`config.mk`:
```
export PLATFORM = ihp-sg13g2
export DESIGN_NAME = ram_port_arbiter
export DESIGN_NICKNAME = d
export VERILOG_FILES = /design/src/rtl/ram_arb_pkg.sv /design/src/rtl/ram_arb_rd_pipe.sv /design/src/rtl/ram_port_arbiter.sv
export SDC_FILE = /design/constraint.sdc
export NUM_CORES = 1
export LEC_CHECK = 0
export BUFFER_PORTS_ARGS = -buffer_cell sg13g2_buf_2
export CAP_MARGIN = 20
export CORE_MARGIN = 24
export CORE_UTILIZATION = 32
export DETAILED_ROUTE_END_ITERATION = 7
export GPL_TIMING_DRIVEN = 1
export HOLD_SLACK_MARGIN = 0.15
export PLACE_DENSITY_LB_ADDON = 0.15
export SETUP_SLACK_MARGIN = 0.15
export SLEW_MARGIN = 20
export SYNTH_ARGS = -nofsm -noshare
export SYNTH_HDL_FRONTEND = slang
export SYNTH_SLANG_ARGS = --single-unit
```
`constraint.sdc`:
```
create_clock -name clock -period 1.25 [get_ports clock]
set_clock_uncertainty 0.15 [all_clocks]
set_input_delay 0.0625 -clock clock [delete_from_list [all_inputs] [get_ports clock]]
set_output_delay 0.0625 -clock clock [all_outputs]
set_load 0.01 [all_outputs]
```
`src/rtl/ram_arb_pkg.sv`:
```
// Shared types for the two-port RAM arbiter: ownership state, requester id and the RAM request word.
package ram_arb_pkg;

  localparam int RAM_ADDR_W = 16;
  localparam int RAM_DATA_W = 16;

  typedef enum logic {
    OWN_FREE   = 1'b0,
    OWN_A_LOCK = 1'b1
  } owner_e;

  typedef enum logic {
    PORT_A = 1'b0,
    PORT_B = 1'b1
  } port_id_e;

  // The top's ADDR_W/DATA_W must equal these widths.
  typedef struct packed {
    logic                  we;
    logic [RAM_ADDR_W-1:0] addr;
    logic [RAM_DATA_W-1:0] wdata;
  } ram_req_t;

endpackage

```
`src/rtl/ram_arb_rd_pipe.sv`:
```
// Read-return tracker: a valid/owner shift register whose last stage lines up with q_ram.
module ram_arb_rd_pipe
  import ram_arb_pkg::*;
#(
  parameter int DEPTH = 3
) (
  input  logic     clock_i,
  input  logic     reset_i,
  input  logic     push_i,
  input  port_id_e id_i,
  output logic     a_rvalid_o,
  output logic     b_rvalid_o
);

  logic [DEPTH-1:0] valid_q;
  logic [DEPTH-1:0] id_b_q;

  always_ff @(posedge clock_i) begin
    if (reset_i) begin
      valid_q <= '0;
      id_b_q  <= '0;
    end else begin
      valid_q <= {valid_q[DEPTH-2:0], push_i};
      id_b_q  <= {id_b_q[DEPTH-2:0], (id_i == PORT_B)};
    end
  end

  assign a_rvalid_o = valid_q[DEPTH-1] && !id_b_q[DEPTH-1];
  assign b_rvalid_o = valid_q[DEPTH-1] &&  id_b_q[DEPTH-1];

endmodule

```
`src/rtl/ram_port_arbiter.sv`:
```
// Shares one single-port RAM between the CPU (port A, priority + lock) and the I/O/debug engine
// (port B, starvation-protected); registers the winner onto the RAM and routes read data back.
module ram_port_arbiter
  import ram_arb_pkg::*;
#(
  parameter int ADDR_W      = RAM_ADDR_W,
  parameter int DATA_W      = RAM_DATA_W,
  parameter int RAM_LATENCY = 2,
  parameter int MAX_WAIT    = 4
) (
  input  logic              clock,
  input  logic              reset,
  input  logic              a_req,
  input  logic              a_we,
  input  logic [ADDR_W-1:0] a_addr,
  input  logic [DATA_W-1:0] a_wdata,
  input  logic              a_lock,
  output logic              a_gnt,
  output logic              a_rvalid,
  output logic [DATA_W-1:0] a_rdata,
  input  logic              b_req,
  input  logic              b_we,
  input  logic [ADDR_W-1:0] b_addr,
  input  logic [DATA_W-1:0] b_wdata,
  output logic              b_gnt,
  output logic              b_rvalid,
  output logic [DATA_W-1:0] b_rdata,
  output logic [ADDR_W-1:0] address_ram,
  output logic              wren_ram,
  output logic [DATA_W-1:0] data_ram,
  input  logic [DATA_W-1:0] q_ram
);

  localparam int CNT_W = $clog2(MAX_WAIT + 1);

  owner_e            owner_q, owner_d;
  logic [CNT_W-1:0]  starve_q, starve_d;
  ram_req_t          req_q, req_d;
  logic              a_gnt_c, b_gnt_c;
  logic              starve_at_max;
  logic              rd_push;
  port_id_e          rd_id;

  assign starve_at_max = (starve_q == CNT_W'(MAX_WAIT));

  always_comb begin
    owner_d  = owner_q;
    starve_d = starve_q;
    a_gnt_c  = 1'b0;
    b_gnt_c  = 1'b0;
    req_d    = req_q;
    req_d.we = 1'b0;

    if (owner_q == OWN_A_LOCK) begin
      a_gnt_c = a_req;
      if (!a_lock) owner_d = OWN_FREE;
    end else begin
      b_gnt_c = b_req && (!a_req || starve_at_max);
      a_gnt_c = a_req && !b_gnt_c;
      if (a_gnt_c && a_lock) owner_d = OWN_A_LOCK;
    end

    // Counts consecutive denied B cycles; any idle or granted B cycle restarts the count.
    if (!b_req || b_gnt_c) begin
      starve_d = '0;
    end else if (!starve_at_max) begin
      starve_d = starve_q + 1'b1;
    end

    if (a_gnt_c) begin
      req_d = '{we: a_we, addr: a_addr, wdata: a_wdata};
    end else if (b_gnt_c) begin
      req_d = '{we: b_we, addr: b_addr, wdata: b_wdata};
    end
  end

  always_ff @(posedge clock) begin
    if (reset) begin
      owner_q  <= OWN_FREE;
      starve_q <= '0;
      req_q    <= '0;
    end else begin
      owner_q  <= owner_d;
      starve_q <= starve_d;
      req_q    <= req_d;
    end
  end

  assign rd_push = (a_gnt_c && !a_we) || (b_gnt_c && !b_we);
  assign rd_id   = b_gnt_c ? PORT_B : PORT_A;

  // One stage for the address register plus RAM_LATENCY stages inside the RAM.
  ram_arb_rd_pipe #(
    .DEPTH(RAM_LATENCY + 1)
  ) u_rd_pipe (
    .clock_i   (clock),
    .reset_i   (reset),
    .push_i    (rd_push),
    .id_i      (rd_id),
    .a_rvalid_o(a_rvalid),
    .b_rvalid_o(b_rvalid)
  );

  assign a_gnt       = a_gnt_c;
  assign b_gnt       = b_gnt_c;
  assign a_rdata     = q_ram;
  assign b_rdata     = q_ram;
  assign address_ram = req_q.addr;
  assign wren_ram    = req_q.we;
  assign data_ram    = req_q.wdata;

endmodule

```
`ihp-sg13g2_excerpts/config.mk`:
```
# From ihp-sg13g2/config.mk (excerpt)
# The design's config.mk overrides what is set with ?=.
export DONT_USE_CELLS += \
sg13g2_lgcp_1 \
sg13g2_sighold \
sg13g2_slgcp_1 \
sg13g2_dfrbp_2
export IO_PLACER_V ?= Metal2
export IO_PLACER_H ?= Metal3
export MIN_ROUTING_LAYER    ?= Metal2
export MAX_ROUTING_LAYER    ?= Metal5
```
`ihp-sg13g2_excerpts/tech.lef`:
```
# From ihp-sg13g2/lef/sg13g2_tech.lef (excerpt)
LAYER Metal1
  TYPE ROUTING ;
  DIRECTION HORIZONTAL ;
  PITCH 0.42 ;
  WIDTH 0.16 ;
END Metal1
LAYER Metal2
  TYPE ROUTING ;
  DIRECTION VERTICAL ;
  PITCH 0.48 ;
  WIDTH 0.20 ;
END Metal2
LAYER Metal3
  TYPE ROUTING ;
  DIRECTION HORIZONTAL ;
  PITCH 0.42 ;
  WIDTH 0.20 ;
END Metal3
LAYER Metal4
  TYPE ROUTING ;
  DIRECTION VERTICAL ;
  PITCH 0.48 ;
  WIDTH 0.20 ;
END Metal4
LAYER Metal5
  TYPE ROUTING ;
  DIRECTION HORIZONTAL ;
  PITCH 0.42 ;
  WIDTH 0.20 ;
END Metal5
# From ihp-sg13g2/lef/sg13g2_stdcell.lef (excerpt)
SITE CoreSite
  CLASS CORE ;
  SIZE 0.48 BY 3.78 ;
END CoreSite
```
`ihp-sg13g2_excerpts/setRC.tcl`:
```
# From ihp-sg13g2/setRC.tcl (excerpt)
# kohm/um and pF/um, for estimates until the routed wires are extracted.
set_layer_rc -layer Metal2 -resistance 2.53519E-03 -capacitance 1.69121E-04
set_layer_rc -layer Metal3 -resistance 1.54329E-03 -capacitance 1.82832E-04
set_layer_rc -layer Metal4 -resistance 6.31424E-04 -capacitance 1.66454E-04
set_layer_rc -layer Metal5 -resistance 6.84051E-04 -capacitance 8.57431E-05
set_wire_rc -signal -resistance 2.07259E-03 -capacitance 1.73072E-04
set_wire_rc -clock -resistance 2.48603E-03 -capacitance 1.44812E-04
```
`ihp-sg13g2_excerpts/cells.lib`:
```
/* Parts of the Liberty data used for synthesis and timing (excerpt, values as in the source). It
   holds, for a selection of cell families, the type with the most total area after synthesis (run
   1). It also covers part of the worst setup path after layout (run 1). Some of that path's arcs
   have their delay table, in full. The other tables are samples, cut to their first index points.
   Other cells, attributes and tables are omitted. */
/* ihp-sg13g2/lib/sg13g2_stdcell_typ_1p20V_25C.lib */
library (sg13g2_stdcell_typ_1p20V_25C) {
  delay_model : table_lookup;
  capacitive_load_unit (1,pf);
  leakage_power_unit : "1pW";
  time_unit : "1ns";
  voltage_unit : "1V";
  nom_temperature : 25;
  nom_voltage : 1.2;
  operating_conditions (sg13g2_stdcell_typ_1p20V_25C) {
    process : 1;
    temperature : 25;
    voltage : 1.2;
  }
  power_lut_template (POWER_7x7ds1) {
    variable_1 : input_transition_time;
    variable_2 : total_output_net_capacitance;
  }
  lu_table_template (TIMING_DELAY_7x7ds1) {
    variable_1 : input_net_transition;
    variable_2 : total_output_net_capacitance;
  }
  power_lut_template (passive_POWER_7x1ds1) {
    variable_1 : input_transition_time;
  }
  cell (sg13g2_a21oi_2) {
    area : 14.5152;
    pin (Y) {
      direction : "output";
      function : "!((A1*A2)+B1)";
      timing () {
        related_pin : "A2";
        timing_sense : negative_unate;
        timing_type : combinational;
        cell_fall (TIMING_DELAY_7x7ds1) {
          index_1 ("0.0186, 0.0966, 0.174, 0.3294, 0.6408, 1.263, 2.5074");
          index_2 ("0.001, 0.0468, 0.078, 0.1296, 0.216, 0.36, 0.6");
          values ( \
            "0.0407251, 0.137925, 0.202065, 0.307787, 0.48467, 0.778815, 1.269", \
            "0.0687005, 0.175312, 0.239961, 0.345859, 0.522582, 0.817359, 1.30722", \
            "0.0866366, 0.20758, 0.274904, 0.381935, 0.558917, 0.853367, 1.34405", \
            "0.11129, 0.26087, 0.336004, 0.449969, 0.630277, 0.925324, 1.41572", \
            "0.144108, 0.344108, 0.436008, 0.566609, 0.763178, 1.06845, 1.56157", \
            "0.187736, 0.467709, 0.587161, 0.751876, 0.984449, 1.32542, 1.84446", \
            "0.247789, 0.635837, 0.80511, 1.02643, 1.32488, 1.7403, 2.3329" \
          );
        }
      }
    }
    pin (A1) {
      direction : "input";
      capacitance : 0.00581304;
    }
    pin (A2) {
      direction : "input";
      capacitance : 0.00608028;
    }
    pin (B1) {
      direction : "input";
      capacitance : 0.00564011;
    }
  }
  cell (sg13g2_a221oi_1) {
    area : 14.5152;
    cell_leakage_power : 157.856;
    pin (Y) {
      direction : "output";
      function : "!((A1*A2)+(B1*B2)+C1)";
    }
    pin (A1) {
      direction : "input";
      capacitance : 0.00296655;
    }
    pin (A2) {
      direction : "input";
      capacitance : 0.00300247;
    }
    pin (B1) {
      direction : "input";
      capacitance : 0.00292453;
    }
    pin (B2) {
      direction : "input";
      capacitance : 0.00302059;
    }
    pin (C1) {
      direction : "input";
      capacitance : 0.0028559;
    }
  }
  cell (sg13g2_buf_2) {
    area : 9.072;
    pin (X) {
      direction : "output";
      function : "A";
      timing () {
        related_pin : "A";
        timing_sense : positive_unate;
        timing_type : combinational;
        cell_fall (TIMING_DELAY_7x7ds1) {
          index_1 ("0.0186, 0.0966, 0.174, 0.3294, 0.6408, 1.263, 2.5074");
          index_2 ("0.001, 0.0468, 0.078, 0.1296, 0.216, 0.36, 0.6");
          values ( \
            "0.0610477, 0.122568, 0.157706, 0.215185, 0.311077, 0.470558, 0.736255", \
            "0.0973287, 0.160149, 0.195372, 0.252816, 0.348678, 0.508213, 0.773823", \
            "0.121182, 0.185907, 0.221283, 0.278717, 0.374545, 0.533945, 0.799671", \
            "0.154834, 0.224317, 0.259635, 0.317004, 0.4127, 0.572011, 0.837483", \
            "0.200369, 0.278554, 0.314848, 0.371552, 0.466412, 0.625818, 0.890958", \
            "0.25536, 0.348347, 0.386094, 0.442896, 0.537948, 0.696205, 0.961124", \
            "0.323575, 0.436744, 0.478766, 0.539276, 0.635419, 0.794093, 1.05872" \
          );
        }
      }
    }
    pin (A) {
      direction : "input";
      capacitance : 0.00261926;
    }
  }
  cell (sg13g2_dfrbpq_1) {
    area : 48.9888;
    cell_leakage_power : 510.516;
    pin (Q) {
      direction : "output";
      function : "IQ";
    }
    pin (CLK) {
      direction : "input";
      capacitance : 0.00276968;
      internal_power () {
        rise_power (passive_POWER_7x1ds1) {
          index_1 ("0.0186, 0.0966, 0.174");
          values ( \
            "0.0110468, 0.0106605, 0.0106869" \
          );
        }
      }
    }
    pin (D) {
      direction : "input";
      capacitance : 0.00141962;
    }
    pin (RESET_B) {
      direction : "input";
      capacitance : 0.00508666;
    }
    ff (IQ,IQN) {
      clear : "RESET_B'";
      clocked_on : "CLK";
      next_state : "D";
    }
  }
  cell (sg13g2_mux2_1) {
    area : 18.144;
    cell_leakage_power : 246.339;
    pin (X) {
      direction : "output";
      function : "(!S*A0)+(S*A1)";
      internal_power () {
        related_pin : "S";
        rise_power (POWER_7x7ds1) {
          index_1 ("0.0186, 0.0966");
          index_2 ("0.001, 0.0234");
          values ( \
            "0.00907677, 0.00945737", \
            "0.00898543, 0.00934673" \
          );
        }
      }
    }
    pin (A0) {
      direction : "input";
      capacitance : 0.00278055;
    }
    pin (A1) {
      direction : "input";
      capacitance : 0.00288461;
    }
    pin (S) {
      direction : "input";
      capacitance : 0.00505031;
    }
  }
}
```
# Word level (Yosys, flattened, before mapping)

Index checks and enable logic that the tools add are counted.

Add/sub/neg operators: 1
Equality and inequality tests: 1
Muxes and demuxes: 8
Reduce and logical (&&, ||, !) cells: 18

Operators by type and width:

| kind                                                           | count |
|---|---|
| 33-bit two-way mux                                             | 2 |
| 1-bit logical AND                                              | 7 |
| 1-bit logical NOT                                              | 6 |
| 1-bit two-way mux                                              | 6 |
| 3-bit by 1-bit adder with 3-bit output (second input constant) | 1 |
| 3-bit equality test (second input constant)                    | 1 |
| 1-bit logical OR                                               | 3 |
| 2-bit nonzero test                                             | 1 |
| 2-bit OR reduction                                             | 1 |

Flip-flop bits (word level): 43
Input bits: 87
Output and inout bits: 69
Logic and storage cells: 35

# Depth between registers and ports, before layout

Gate-level depths: netlist (run 1).

Depth after elaboration: 8
Gate-level depth with buffers: 7
Depth with buffers taken out: 4

# By module

A second synthesis (run 1) with hierarchy kept.

Cell total of the unflattened synthesis: 294
Area total of the unflattened synthesis: 4708.4 um2

By module, submodules not included:

| module           | instances | cells each | area an instance (um2) | sequential area each (um2) |
|---|---|---|---|---|
| ram_port_arbiter | 1         | 279        | 4331.0                 | 1812.6 |
| ram_arb_rd_pipe  | 1         | 15         | 377.4                  | 293.9 |

# Least setup slack after synthesis (run 1)

OpenSTA, ideal clock, no wires.

Path kind: register -> register
From: reg starve_q[2]
To: reg req_q, in the netlist address_ram[10]
Library setup time: 138 ps
Arrival time: 828 ps
Required time: 962 ps
Slack: 134 ps
Stages on the path, launching flop included: 7
Path buffers: 2
Period minus slack after synthesis: 1116 ps
Cell sequence: dfrbpq_1 -> nor2b_1 -> nand3b_1 -> and2_1 -> buf_4 -> buf_8 -> a221oi_1

Cells in the longest elaborated chain, start to end: 7
Elaborated cells on any way between the ends: 9
Classes of those cells: eq/ne: 1; mux: 3; reduce/logical: 5

Ends and longest elaborated chain:

| item                                                     | line                   | RTL |
|---|---|---|
| from (decl)                                              | ram_port_arbiter.sv:37 | `logic [CNT_W-1:0] starve_q, starve_d;` |
| from (signal assigned)                                   | ram_port_arbiter.sv:84 | `starve_q <= starve_d;` |
| 3-bit equality test (*)                                  | ram_port_arbiter.sv:44 | `assign starve_at_max = (starve_q == CNT_W'(MAX_WAIT));` |
| 1-bit logical OR (*)                                     | ram_port_arbiter.sv:58 | `b_gnt_c = b_req && (!a_req \|\| starve_at_max);` |
| 1-bit logical AND (*)                                    | ram_port_arbiter.sv:58 |  |
| 1-bit logical NOT (*)                                    | ram_port_arbiter.sv:59 | `a_gnt_c = a_req && !b_gnt_c;` |
| 1-bit logical AND (*)                                    | ram_port_arbiter.sv:59 |  |
| 1-bit two-way mux (*)                                    | ram_port_arbiter.sv:54 | `if (owner_q == OWN_A_LOCK) begin` |
| net a_gnt                                                | ram_port_arbiter.sv:18 | `output logic a_gnt,` |
| 33-bit two-way mux or 2-bit nonzero test (tied branches) | --                     |  |
| to (signal assigned)                                     | ram_port_arbiter.sv:85 | `req_q <= req_d;` |
| to (decl)                                                | ram_port_arbiter.sv:38 | `ram_req_t req_q, req_d;` |

The timed path passes the listed nets; every way through them passes the cells marked *.
A chain may end at the register's enable or synchronous reset.

# Worst setup path after layout (run 1)

From: reg starve_q[2]
To: reg req_q, in the netlist wren_ram

Cells in the longest elaborated chain, start to end: 7
Elaborated cells on any way between the ends: 9
Classes of those cells: eq/ne: 1; mux: 4; reduce/logical: 4

Ends and longest elaborated chain:

| item                    | line                   | RTL |
|---|---|---|
| 3-bit equality test (*) | ram_port_arbiter.sv:44 |  |
| 1-bit logical OR (*)    | ram_port_arbiter.sv:58 |  |
| 1-bit logical AND (*)   | ram_port_arbiter.sv:58 |  |
| 1-bit logical NOT       | ram_port_arbiter.sv:59 |  |
| 1-bit logical AND       | ram_port_arbiter.sv:59 |  |
| 1-bit two-way mux       | ram_port_arbiter.sv:54 |  |
| 33-bit two-way mux (*)  | ram_port_arbiter.sv:70 | `if (a_gnt_c) begin` |

Every way passes the cells marked *; elsewhere a longest branch is shown, timed or not. The select of a mux whose other input is x is not followed.

# Use of the excerpt's cells after synthesis (run 1)

Instances and area:

| cell type                     | count | area of all instances (um2) |
|---|---|---|
| dfrbpq_1                      | 43    | 2106.5 |
| mux2_1                        | 32    | 580.6 |
| a221oi_1                      | 32    | 464.5 |
| buf_2                         | 4     | 36.3 |
| types not in the excerpt (18) | 184   | 1424.3 |
| all cells                     | 295   | 4612.2 |

# Cell delays on the worst setup path of the routed design (run 1)

Extracted parasitics: loads include the wires, and delays are computed at the effective capacitance, not at the whole load.

Path kind: register -> register
Launch clock arrival: 0.2288 ns

Arcs:

| cell type | pins   | transitions | wire delay to the input (ns) | input slew (ns) | fanout | output load (pF) | arc delay (ns) | arrival at the output (ns) |
|---|---|---|---|---|---|---|---|---|
| dfrbpq_2  | CLK->Q | rise->rise  | 0.0000                       | 0.0483          | 2      | 0.0068           | 0.1908         | 0.4196 |
| nor2b_2   | B_N->Y | rise->rise  | 0.0000                       | 0.0292          | 2      | 0.0083           | 0.1053         | 0.5250 |
| nand3b_1  | C->Y   | rise->fall  | 0.0001                       | 0.0565          | 2      | 0.0086           | 0.1194         | 0.6445 |
| buf_1     | A->X   | fall->fall  | 0.0000                       | 0.0969          | 1      | 0.0061           | 0.0984         | 0.7430 |
| buf_1     | A->X   | fall->fall  | 0.0001                       | 0.0304          | 1      | 0.0038           | 0.0645         | 0.8075 |
| buf_1     | A->X   | fall->fall  | 0.0000                       | 0.0221          | 1      | 0.0047           | 0.0634         | 0.8709 |
| buf_1     | A->X   | fall->fall  | 0.0000                       | 0.0244          | 1      | 0.0041           | 0.0628         | 0.9338 |
| buf_1     | A->X   | fall->fall  | 0.0000                       | 0.0228          | 1      | 0.0061           | 0.0671         | 1.0009 |
| buf_1     | A->X   | fall->fall  | 0.0001                       | 0.0284          | 1      | 0.0038           | 0.0639         | 1.0649 |
| buf_2     | A->X   | fall->fall  | 0.0000                       | 0.0223          | 2      | 0.0091           | 0.0736         | 1.1384 |
| nand3_1   | B->Y   | fall->rise  | 0.0002                       | 0.0267          | 1      | 0.0066           | 0.0488         | 1.1874 |
| a21oi_2   | A2->Y  | rise->fall  | 0.0000                       | 0.0491          | 1      | 0.0065           | 0.0638         | 1.2512 |

Arrival time: 1.2513 ns
Required time: 1.2046 ns
Slack: -0.0467 ns

==> results.md, run 1 <==
* Pint at ~2700 µW
* Final period util at 104%
* Status: finished with violations
* Max-capacitance violation count at 0
* Path depth of the worst reg2reg path at 11
* Buf/Inv on CP at 7
* Seq/Total Area, Yosys at around 46%
* DIE WIDTH at about 170 µm
* Max clock buf depth at 2
* Largest net degree at the start of global routing at 9
* Sequential power share at 60.5%
* Synth Area per Inst at 15.6 µm²
* IO Count at about 160
* Post-synth top area share at 45.7%
* Routed Antenna Nets at 0
* Drt drc at 0
* Setup WS pre-CTS at 22.8 ps
* Endpoint type of the worst setup path: flip-flop
* Crit-path cells: nor2b_2, nand3b_1, buf_1, buf_1, buf_1, buf_1, buf_1, buf_1, buf_2, nand3_1, a21oi_2
* Fin area at between 7000 and 8000 µm²
* Clock Latency Late Sink at roughly 230 ps
* Crit path max-delay family: buffers and inverters
* Placed cell area at slightly below 6000 µm²
* Cell taking the most area after synthesis: dfrbpq_1
* Relative max-transition margin at between 90 and 100%
* Max Fanout on Critical Path at 2
* RSZ-0062 raised after global routing: yes
* Synth cell types at 22
* Crit-path max cell delay at approximately 190 ps
* Count of final hold-check violations at 1
* Sinks on the clock net at 43
* Synth top cells by count: 66 x inv_1, 43 x buf_1, 43 x dfrbpq_1
* GR Overflow Total at 0
* Worst-Margin Slew at 191 ps
* Max-fanout violation count at 0
* Total power at 3270 µW
* Crit path arrival time at 1250 ps
* Antenna Diode Count at 0
* Die Span Y at approximately 170 µm
* Clock network fraction of design power at between 10% and 20%
* Flop and latch count out of synthesis at 43
* Fill count at about 750
* Mapped Area at 4610 µm²
* Failing checks: hold timing, setup timing
* Pre-antenna DRT Iters at 4
* Area Growth Syn to Fin at 72.2%
* CTS Buf Count at 9
* Synth Instances at around 300
* PwrDens at approximately 410 nW/µm²
* Slowest stage cell, crit path: dfrbpq_2
* Reg-to-Reg End: wren_ram$_SDFF_PP0_
* Worst Path Required at 1200 ps
* Top-count cell post-synth: inv_1
* Synth area leaders: dfrbpq_1 46%, mux2_1 13%, a221oi_1 10%
* Setup crit end: wren_ram$_SDFF_PP0_
* Initial antenna violation count at 0
* Setup crit start kind: flip-flop
* Switch share at 18.7%
* Die area at between 20,000 and 30,000 µm²
* Combinational Power Share at a little over a fifth
* Share of post-route cells with drive strength above 1 at between 20% and 30%
* Primary FF master, synth: dfrbpq_1
* Final min period at between 1000 and 1500 ps
* Final WS setup at -46.7 ps
* RR Startpoint: starve_q[2]$_SDFFE_PP0N_
* Reg2Reg Setup Slack at -50 ps
* Routed len/inst at roughly 24 µm
* Slew Viols, Final at 0
* RePlAce Congestion at ~0.53
* Clock transition at path regs at around 50 ps
* First-pass GRT wire length at ~20,000 µm
* Psw at between 600 and 700 µW
* Post-DP HPWL at between 9000 and 10,000 µm
* Starting Density at about a third
* Maximum VDD drop at between 4000 and 5000 µV
* H-tree depth at 3
* Static leakage power at approximately 0.46 µW
* WS Path Type: flip-flop to flip-flop
* HP Class: input pin to flip-flop
* Tap cells at 0
* # rows at 31
* Final net count at 647
* Worst path most repeated cell: buf_1
* Hold WS at -64.8 ps
* Via/cell ratio at a little under 5
* Cts-stage hold buffer count at just over 90
* Synth warn at 1
* Iter 0 DRT Violations at 104
* IO buf count at 107
* Core area at roughly 14,000 µm²
* Routed WL at between 10,000 and 15,000 µm
* CP startpoint: starve_q[2]$_SDFFE_PP0N_
* Root Driver: buf_4
* CTS tree: built
* Final setup viols at 3
* Vias in the first global route at about 2,800
* Upper clock frequency limit at 771 MHz
* Total number of cells along the worst setup path at 11
* DR vias at ~2,800
* Tot GR Track Use at 6.41%
-- power groups by stage --
stage	Sequential, µW	Combinational [µW]	Clock [µW]
final	1980	685	605
after global routing	1980	743	706
after CTS	1980	683	645
after detailed placement	2000	433	0
after global placement	2000	431	0
after floorplan	2010	254	0
-- worst min path at each step --
stage / startpoint / cells past startpoint / end / slack, ps
finish: a_req / 3 / data_ram[1]$_SDFFE_PP0P_ / -60
floorplan: a_lock / 2 / owner_q$_SDFF_PP0_ / -0.9
detailed placement: q_ram[0] / 0 / a_rdata[0] / -20
CTS: a_req / 3 / data_ram[1]$_SDFFE_PP0P_ / -80
global route: a_req / 3 / data_ram[1]$_SDFFE_PP0P_ / -80
global placement: q_ram[0] / 0 / a_rdata[0] / -20
-- per-stage QoR --
step           std cells  setup TNS (ps)  util, %  hold WS, ps
6_report             563           -83.1     56.5        -64.8
5_1_grt              563            -795     56.5        -81.0
4_1_cts              560               0     56.2        -82.4
3_5_place_dp         424               0     41.0        -24.9
3_3_place_gp         423               0     41.0        -24.9
2_1_floorplan        337               0        -       -0.946
-- per-layer routing --
metal	global-route usage [%]	wire length [µm]	vias up
Metal4	0.0159	294	0
Metal5	0	0	-
Metal2	17.3	7870	1223
Metal1	-	-	1479
Metal3	9.22	5380	62
-- cell families after synthesis --
family,synth area share (%)
AND/OR/NAND/NOR,5.78
other,0.157
buffers and inverters,17.7
flip-flops,45.7
XOR/XNOR,0.315
AO/OA/AOI/OAI,17.8
multiplexers,12.6
-- layout make-up --
type | instances | area (µm²) | share of cell area, %
timing repair buffer | 264 | 3290 | 41.5
sequential | 43 | 2110 | 26.6
multi-input combinational | 133 | 1710 | 21.5
inverter | 66 | 359 | 4.52
tie | 43 | 312 | 3.93
clock buffer | 9 | 131 | 1.64
clock inverter | 5 | 27.2 | 0.343
-- worst min-delay path, delay by kind of cell --
family,cells,cell delay (ps)
AOI/OAI and AO/OA,2,130
buffers and inverters,1,80
-- state kept, by name, summed over array words and instances, names as in the netlist --
| signal | cells |
|---|---|
| data_ram | 16 |
| starve_q | 3 |
| owner_q | 1 |
| u_rd_pipe.valid_q | 3 |
| u_rd_pipe.id_b_q | 3 |
| address_ram | 16 |
| wren_ram | 1 |
-- what timing repair did --
action,4_1_cts,5_1_grt
endpoints found under the setup margin,34,39
pin swaps,9,3
cloned,0,0
resized for setup,26,4
setup buffers,29,3
endpoints found under the hold margin,75,10
-- placed cells by master, fill, tap and decap left out, types with 3 or more instances in the layout --
cell type and instances:
buf_2 124, buf_16 3, nor2b_1 8, buf_8 12, dfrbpq_1 40, buf_4 9
o21ai_1 35, dfrbpq_2 3, dlygate4sd3_1 93, nand3_1 3, and2_1 4, a221oi_1 32
nor2_1 3, tiehi 43, mux2_1 32, inv_1 71, buf_1 32
No activity file was read; power rests on OpenSTA's default activity.
==> run 2: changes to the inputs <==
--- a/config.mk
+++ b/config.mk
@@ -10,3 +10,3 @@
 export CORE_MARGIN = 24
-export CORE_UTILIZATION = 32
+export CORE_UTILIZATION = 45
 export DETAILED_ROUTE_END_ITERATION = 7
==> constraint.sdc (replaced) <==
create_clock -name clock -period 1.25 [get_ports clock]
set_clock_uncertainty 0.15 [all_clocks]
set_input_delay 0.25 -clock clock [delete_from_list [all_inputs] [get_ports clock]]
set_output_delay 0.25 -clock clock [all_outputs]
set_load 0.01 [all_outputs]
==> run 2 against run 1 <==
  * Sequential cell count is the same
  * Highest routed layer unchanged
  * Total power shrank 2.2%
  * Core utilization grew 19 points
  * Cell count shrank 5.9%
  * Largest cell class unchanged
  * The run ends with setup timing unresolved
  * Critical endpoint is now a_gnt
  * Sequential power is essentially flat
==> results.md, run 2 (synthesis gave the netlist of run 1 again) <==
* Max-capacitance violation count at 0 (unchanged)
* Pint at 2610 µW (-1.7%)
* Endpoint type of the worst setup path: output pin
* Metal3 Use GR at 12.6% (+3.4 points)
* Root Driver: buf_4
* Final period util at 106% (+2.1 points)
* IO Count at 156 (unchanged)
* Clock network fraction of design power at 18.7% (+0.2 points)
* Worst Path Required at 850 ps (-350 ps)
* Initial antenna violation count at 0 (unchanged)
* Final setup viols at 21 (+18)
* Upper clock frequency limit at 756 MHz (-2.0%)
* Final core occ at 75.4% (+19 points)
* Via/cell ratio at 5.04 (+2.6%)
* H-tree depth at 3 (unchanged)
* Worst-Margin Slew at 176 ps (-14.6 ps)
* IO buf count at 107 (unchanged)
* DR WL Metal4 at 407 µm (+38%)
* Maximum VDD drop at 5920 µV (+22%)
* WS Path Type: flip-flop to output pin
* Clock transition at path regs at 50 ps (about the same)
* Routed Antenna Nets at 0 (unchanged)
* Max Fanout on Critical Path at 3 (+1)
* Core area at 9910 µm² (-30%)
* Tot GR Track Use at 8.03% (+1.6 points)
* Area Growth Syn to Fin at 61.9%
* Count of final hold-check violations at 0 (-1)
* Grt Metal2 use at 20.3% (+2.9 points)
* Tap cells at 0 (unchanged)
* CTS tree: built
* Vias in the first global route at 2,905 (+4.3%)
* RePlAce Congestion at 0.578 (+9.1%)
* Max clock buf depth at 2 (unchanged)
* CTS Buf Count at 9 (unchanged)
* Final WS setup at -72.5 ps (-25.8 ps)
* Sequential power share at 62.0% (+1.5 points)
* Static leakage power at 0.222 µW (-51%)
* Top Usage Layer GRT: Metal2
* # rows at 26 (-16%)
* GR Overflow Total at 0 (unchanged)
* Final min period at 1320 ps (+25.8 ps)
* PwrDens at 428 nW/µm² (+4.0%)
* Metal3 Wirelength at 5630 µm (+4.6%)
* Commonest non-fill, non-tap cell in the layout: buf_2
* Routed WL at 12,800 µm (-5.5%)
* Most frequent cells in the layout: 117 x buf_2, 73 x dlygate4sd3_1, 71 x inv_1, 43 x tiehi, 40 x dfrbpq_1
* Clock Latency Late Sink at 230 ps (about the same)
* Metal4 demand-to-capacity share in global routing at 0.147% (+0.13 points)
* Crit path arrival time at 920 ps (-330 ps)
* Max-fanout violation count at 0 (unchanged)
* DIE WIDTH at 149 µm (-11%)
* Share of post-route cells with drive strength above 1 at 28.3% (+0.59 points)
* Status: finished with violations
* Psw at 585 µW (-4.5%)
* Die Span Y at 149 µm (-11%)
* Setup crit start kind: flip-flop
* Final net count at 614 (-5.1%)
* Combinational Power Share at 19.4% (-1.5 points)
* First-pass GRT wire length at 19,500 µm (-2.9%)
* DR vias at 2,669 (-3.4%)
* Relative max-transition margin at 93.0% (+0.58 points)
* HP Class: input pin to flip-flop
* Failing checks: setup timing
* Hold WS at 163 ps (+228 ps)
* Routed len/inst at 24.2 µm (+0.39%)
* Wl on Metal2 at 6770 µm (-14%)
* Drt drc at 0 (unchanged)
* Switch share at 18.3% (-0.44 points)
* Pre-antenna DRT Iters at 4 (unchanged)
* Slew Viols, Final at 0 (unchanged)
* Sinks on the clock net at 43 (unchanged)
* Starting Density at 46.6% (+14 points)
* Largest net degree at the start of global routing at 9 (unchanged)
* Post-DP HPWL at 8960 µm (-2.2%)
* RSZ-0062 raised after global routing: yes
* Antenna Diode Count at 0 (unchanged)
* Die area at 22,300 µm² (-21%)
* Iter 0 DRT Violations at 168 (+62%)
-- run 2: routing by layer --
metal / up-vias / part of all wire [%]
Metal5: - / 0
Metal4: 0 / 3.2
Metal3: 66 / 44
Metal2: 1183 / 53
Metal1: 1420 / -
-- run 2: critical path, cell delays in order (launching register included) --
cell and delay, ps:
dfrbpq_2 200, nor2b_2 110, nand3b_1 110, and2_2 120
buf_8 80, buf_8 70
-- run 2: per-stage QoR --
step                TNS, ps  area (µm²)  power [µW]  setup WS (ps)  instances
floorplan                 0        4920        2260           42.7        337
global placement       -813        5850        2430          -49.5        428
detailed placement     -663        5850        2440          -58.0        428
CTS                    -397        7410        3200          -67.7        530
global route          -3680        7470        3330           -182        530
finish                 -675        7470        3200          -72.5        530
-- run 2: path summary, 6_finish.rpt --
check | from | endpoint | slack [ps] | depth (start not counted)
setup / recovery | starve_q[2]$_SDFFE_PP0N_ | a_gnt | -70 | 5
hold reg to reg | owner_q$_SDFF_PP0_ | owner_q$_SDFF_PP0_ | 180 | 2
hold / removal | reset | u_rd_pipe.id_b_q[1]$_SDFF_PP0_ | 160 | 3
setup reg to reg | starve_q[2]$_SDFFE_PP0N_ | address_ram[13]$_SDFFE_PP0P_ | -60 | 9
-- run 2: area by class of cell --
type	instances	area, µm²
repair buffers	231	2840
fillers	430	2440
flip-flops and latches	43	2110
multi-input cells	133	1690
inverters	66	359
tie cells	43	312
clock buffers	9	131
clock inverters	5	27.2
-- run 2: power groups by stage --
stage | clock [µW] | combinational (µW) | sequential, µW
after floorplan | 0 | 254 | 2010
after global placement | 0 | 433 | 2000
after detailed placement | 0 | 438 | 2000
after CTS | 622 | 602 | 1980
after global routing | 675 | 671 | 1990
final | 597 | 619 | 1980
-- run 2: what timing repair did --
action / 4_1_cts / 5_1_grt
resized for setup: 15 / 6
pin swaps: 5 / 5
endpoints found under the setup margin: 34 / 36
endpoints found under the hold margin: 42 / 0
hold buffers: 73 / 0
setup buffers: 15 / 0
==> run 3: changes to the inputs <==
Settings changed: CORE_MARGIN 24 to 20.
==> run 3 against run 2 <==
  * Critical endpoint unchanged
  * Sequential power hardly changed
  * Setup slack got worse by 120 ps
  * Critical path depth rose by 1
  * The flow still finishes with violations (setup timing)
==> results.md, run 3 (synthesis gave the netlist of run 1 again) <==
* Final min period at 1440 ps (+121 ps)
* Relative max-transition margin at 92.9% (-0.10 points)
* Setup crit start kind: flip-flop
* Setup WS pre-CTS at -79.8 ps (-21.7 ps)
* First-pass GRT wire length at 19,500 µm (unchanged)
* # rows at 26 (unchanged)
* Largest net degree at the start of global routing at 9 (unchanged)
* Most frequent cells in the layout: 115 x buf_2, 72 x dlygate4sd3_1, 71 x inv_1, 43 x tiehi, 40 x dfrbpq_1
* IO buf count at 107 (unchanged)
* Routed WL at 12,900 µm (+0.73%)
* Slew Viols, Final at 0 (unchanged)
* Root Driver: buf_4
* Drt drc at 0 (unchanged)
* Max-capacitance violation count at 0 (unchanged)
* Routed Antenna Nets at 0 (unchanged)
* Reg-to-Reg End: u_rd_pipe.valid_q[0]$_SDFF_PP0_
* Worst Path Required at 850 ps (about the same)
* Crit-path max cell delay at 200 ps (about the same)
* Hold WS at 169 ps (+5.85 ps)
* Antenna Diode Count at 0 (unchanged)
* Endpoint type of the worst setup path: output pin
* CTS Buf Count at 9 (unchanged)
* Switch share at 18.4% (+0.069 points)
* Setup crit end: a_gnt
* Post-DP HPWL at 8730 µm (-2.5%)
* Pint at 2640 µW (+1.3%)
* H-tree depth at 3 (unchanged)
* Final net count at 629 (+2.4%)
* Via/cell ratio at 5.01 (-0.46%)
* Max Fanout on Critical Path at 3 (unchanged)
* Failing checks: setup timing
* Static leakage power at 0.210 µW (-5.0%)
* RSZ-0062 raised after global routing: yes
* Clock Latency Late Sink at 220 ps (about the same)
* Clock network fraction of design power at 18.5% (-0.2 points)
* Initial antenna violation count at 0 (unchanged)
* Final period util at 116% (+9.7 points)
* Crit-path cells: nor2b_2, nand3b_1, buf_1, and2_2, buf_8, buf_8
* RePlAce Congestion at 0.553 (-4.2%)
* Sequential power share at 61.1% (-0.9 points)
* Slowest stage cell, crit path: dfrbpq_2
* Sinks on the clock net at 43 (unchanged)
* Max-fanout violation count at 0 (unchanged)
* RR Startpoint: starve_q[2]$_SDFFE_PP0N_
* Share of post-route cells with drive strength above 1 at 28.4% (+0.14 points)
* Vias in the first global route at 2,825 (-2.8%)
* DR vias at 2,732 (+2.4%)
* GR Overflow Total at 0 (unchanged)
* Final setup viols at 36 (+71%)
* Pre-antenna DRT Iters at 4 (unchanged)
* Count of final hold-check violations at 0 (unchanged)
* Buf/Inv on CP at 3 (+1)
* HP Class: input pin to flip-flop
* WS Path Type: flip-flop to output pin
* TNS Setup at -3640 ps (-2960 ps)
* Upper clock frequency limit at 693 MHz (-8.4%)
* Commonest non-fill, non-tap cell in the layout: buf_2
* Psw at 595 µW (+1.7%)
* Die Span Y at 141 µm (-5.4%)
* Crit path max-delay family: simple AND/OR/NAND/NOR gates
* IO Count at 156 (unchanged)
* Crit path arrival time at 1040 ps (+120 ps)
* Tot GR Track Use at 8.75% (+0.72 points)
* Worst-Margin Slew at 179 ps (+2.51 ps)
* DIE WIDTH at 141 µm (-5.4%)
* Die area at 19,900 µm² (-10%)
* Path depth of the worst reg2reg path at 12 (+3)
* Routed len/inst at 23.7 µm (-2.0%)
* Reg2Reg Setup Slack at -180 ps (-120 ps)
* Final WS setup at -194 ps (-121 ps)
* Total number of cells along the worst setup path at 6 (+1)
* Combinational Power Share at 20.4% (+1.0 points)
* Iter 0 DRT Violations at 146 (-13%)
* Maximum VDD drop at 3790 µV (-36%)
* Core area at 9910 µm² (unchanged)
* PwrDens at 414 nW/µm² (-3.2%)
* Max clock buf depth at 2 (unchanged)
* Status: finished with violations
* Clock transition at path regs at 50 ps (about the same)
* Starting Density at 46.6% (unchanged)
* Tap cells at 0 (unchanged)
* CTS tree: built
* Total power at 3240 µW (+1.3%)
* Area Growth Syn to Fin at 69.5%
* CP startpoint: starve_q[2]$_SDFFE_PP0N_
* Worst path most repeated cell: buf_8
## run 3: per-stage QoR
stage | utilization (%) | std cells | cell area (µm²)
3_5_place_dp | 59.2 | 429 | 5870
6_report | 78.9 | 545 | 7820
2_1_floorplan | - | 337 | 4920
4_1_cts | 76.3 | 537 | 7560
3_3_place_gp | 59.2 | 429 | 5870
5_1_grt | 78.9 | 545 | 7820
## run 3: worst min path at each step
| stage | start | to | slack, ps | depth (start not counted) |
|---|---|---|---|---|
| floorplan | u_rd_pipe.id_b_q[0]$_SDFF_PP0_ | u_rd_pipe.id_b_q[1]$_SDFF_PP0_ | 100 | 1 |
| detailed placement | u_rd_pipe.id_b_q[1]$_SDFF_PP0_ | u_rd_pipe.id_b_q[2]$_SDFF_PP0_ | 100 | 1 |
| finish | a_req | address_ram[6]$_SDFFE_PP0P_ | 170 | 3 |
| global route | a_req | address_ram[6]$_SDFFE_PP0P_ | 170 | 3 |
| global placement | u_rd_pipe.valid_q[0]$_SDFF_PP0_ | u_rd_pipe.valid_q[1]$_SDFF_PP0_ | 100 | 1 |
| CTS | a_req | address_ram[6]$_SDFFE_PP0P_ | 160 | 3 |
## run 3: worst reg2reg max path: stages (launching register included)
cell      delay (ps)
dfrbpq_2         200
nor2b_2          120
nand3b_1         120
buf_1            100
buf_1             70
buf_1             70
buf_1             70
buf_1             70
buf_1             70
buf_1             60
buf_2             80
a22oi_1           90
nor2_1            50
## run 3: area by class of cell
cell class | count | area [µm²]
Tie cell | 43 | 312
Sequential cell | 43 | 2110
Clock inverter | 5 | 27.2
Multi-Input combinational cell | 133 | 1690
Fill cell | 402 | 2090
Clock buffer | 9 | 131
Timing Repair Buffer | 246 | 3180
Inverter | 66 | 359
## run 3: timing repair
item,CTS,global route
gates resized for setup,25,14
pin swaps,6,6
hold endpoints to repair,39,0
hold buffers,72,0
setup buffers,22,8
endpoints found under the setup margin,34,37
## run 3: routing by layer
layer | GRT usage, % | routed length (µm) | vias to the layer above
Metal1 | - | - | 1446
Metal2 | 23.6 | 7110 | 1219
Metal3 | 12.6 | 5450 | 67
Metal4 | 0.214 | 342 | 0
Metal5 | 0 | 0 | -
## run 3: power groups by stage
stage	combinational, µW	sequential [µW]	clock, µW
after global routing	711	1980	664
after floorplan	254	2010	0
after detailed placement	438	2000	0
after CTS	614	1980	623
final	661	1980	598
after global placement	430	2000	0
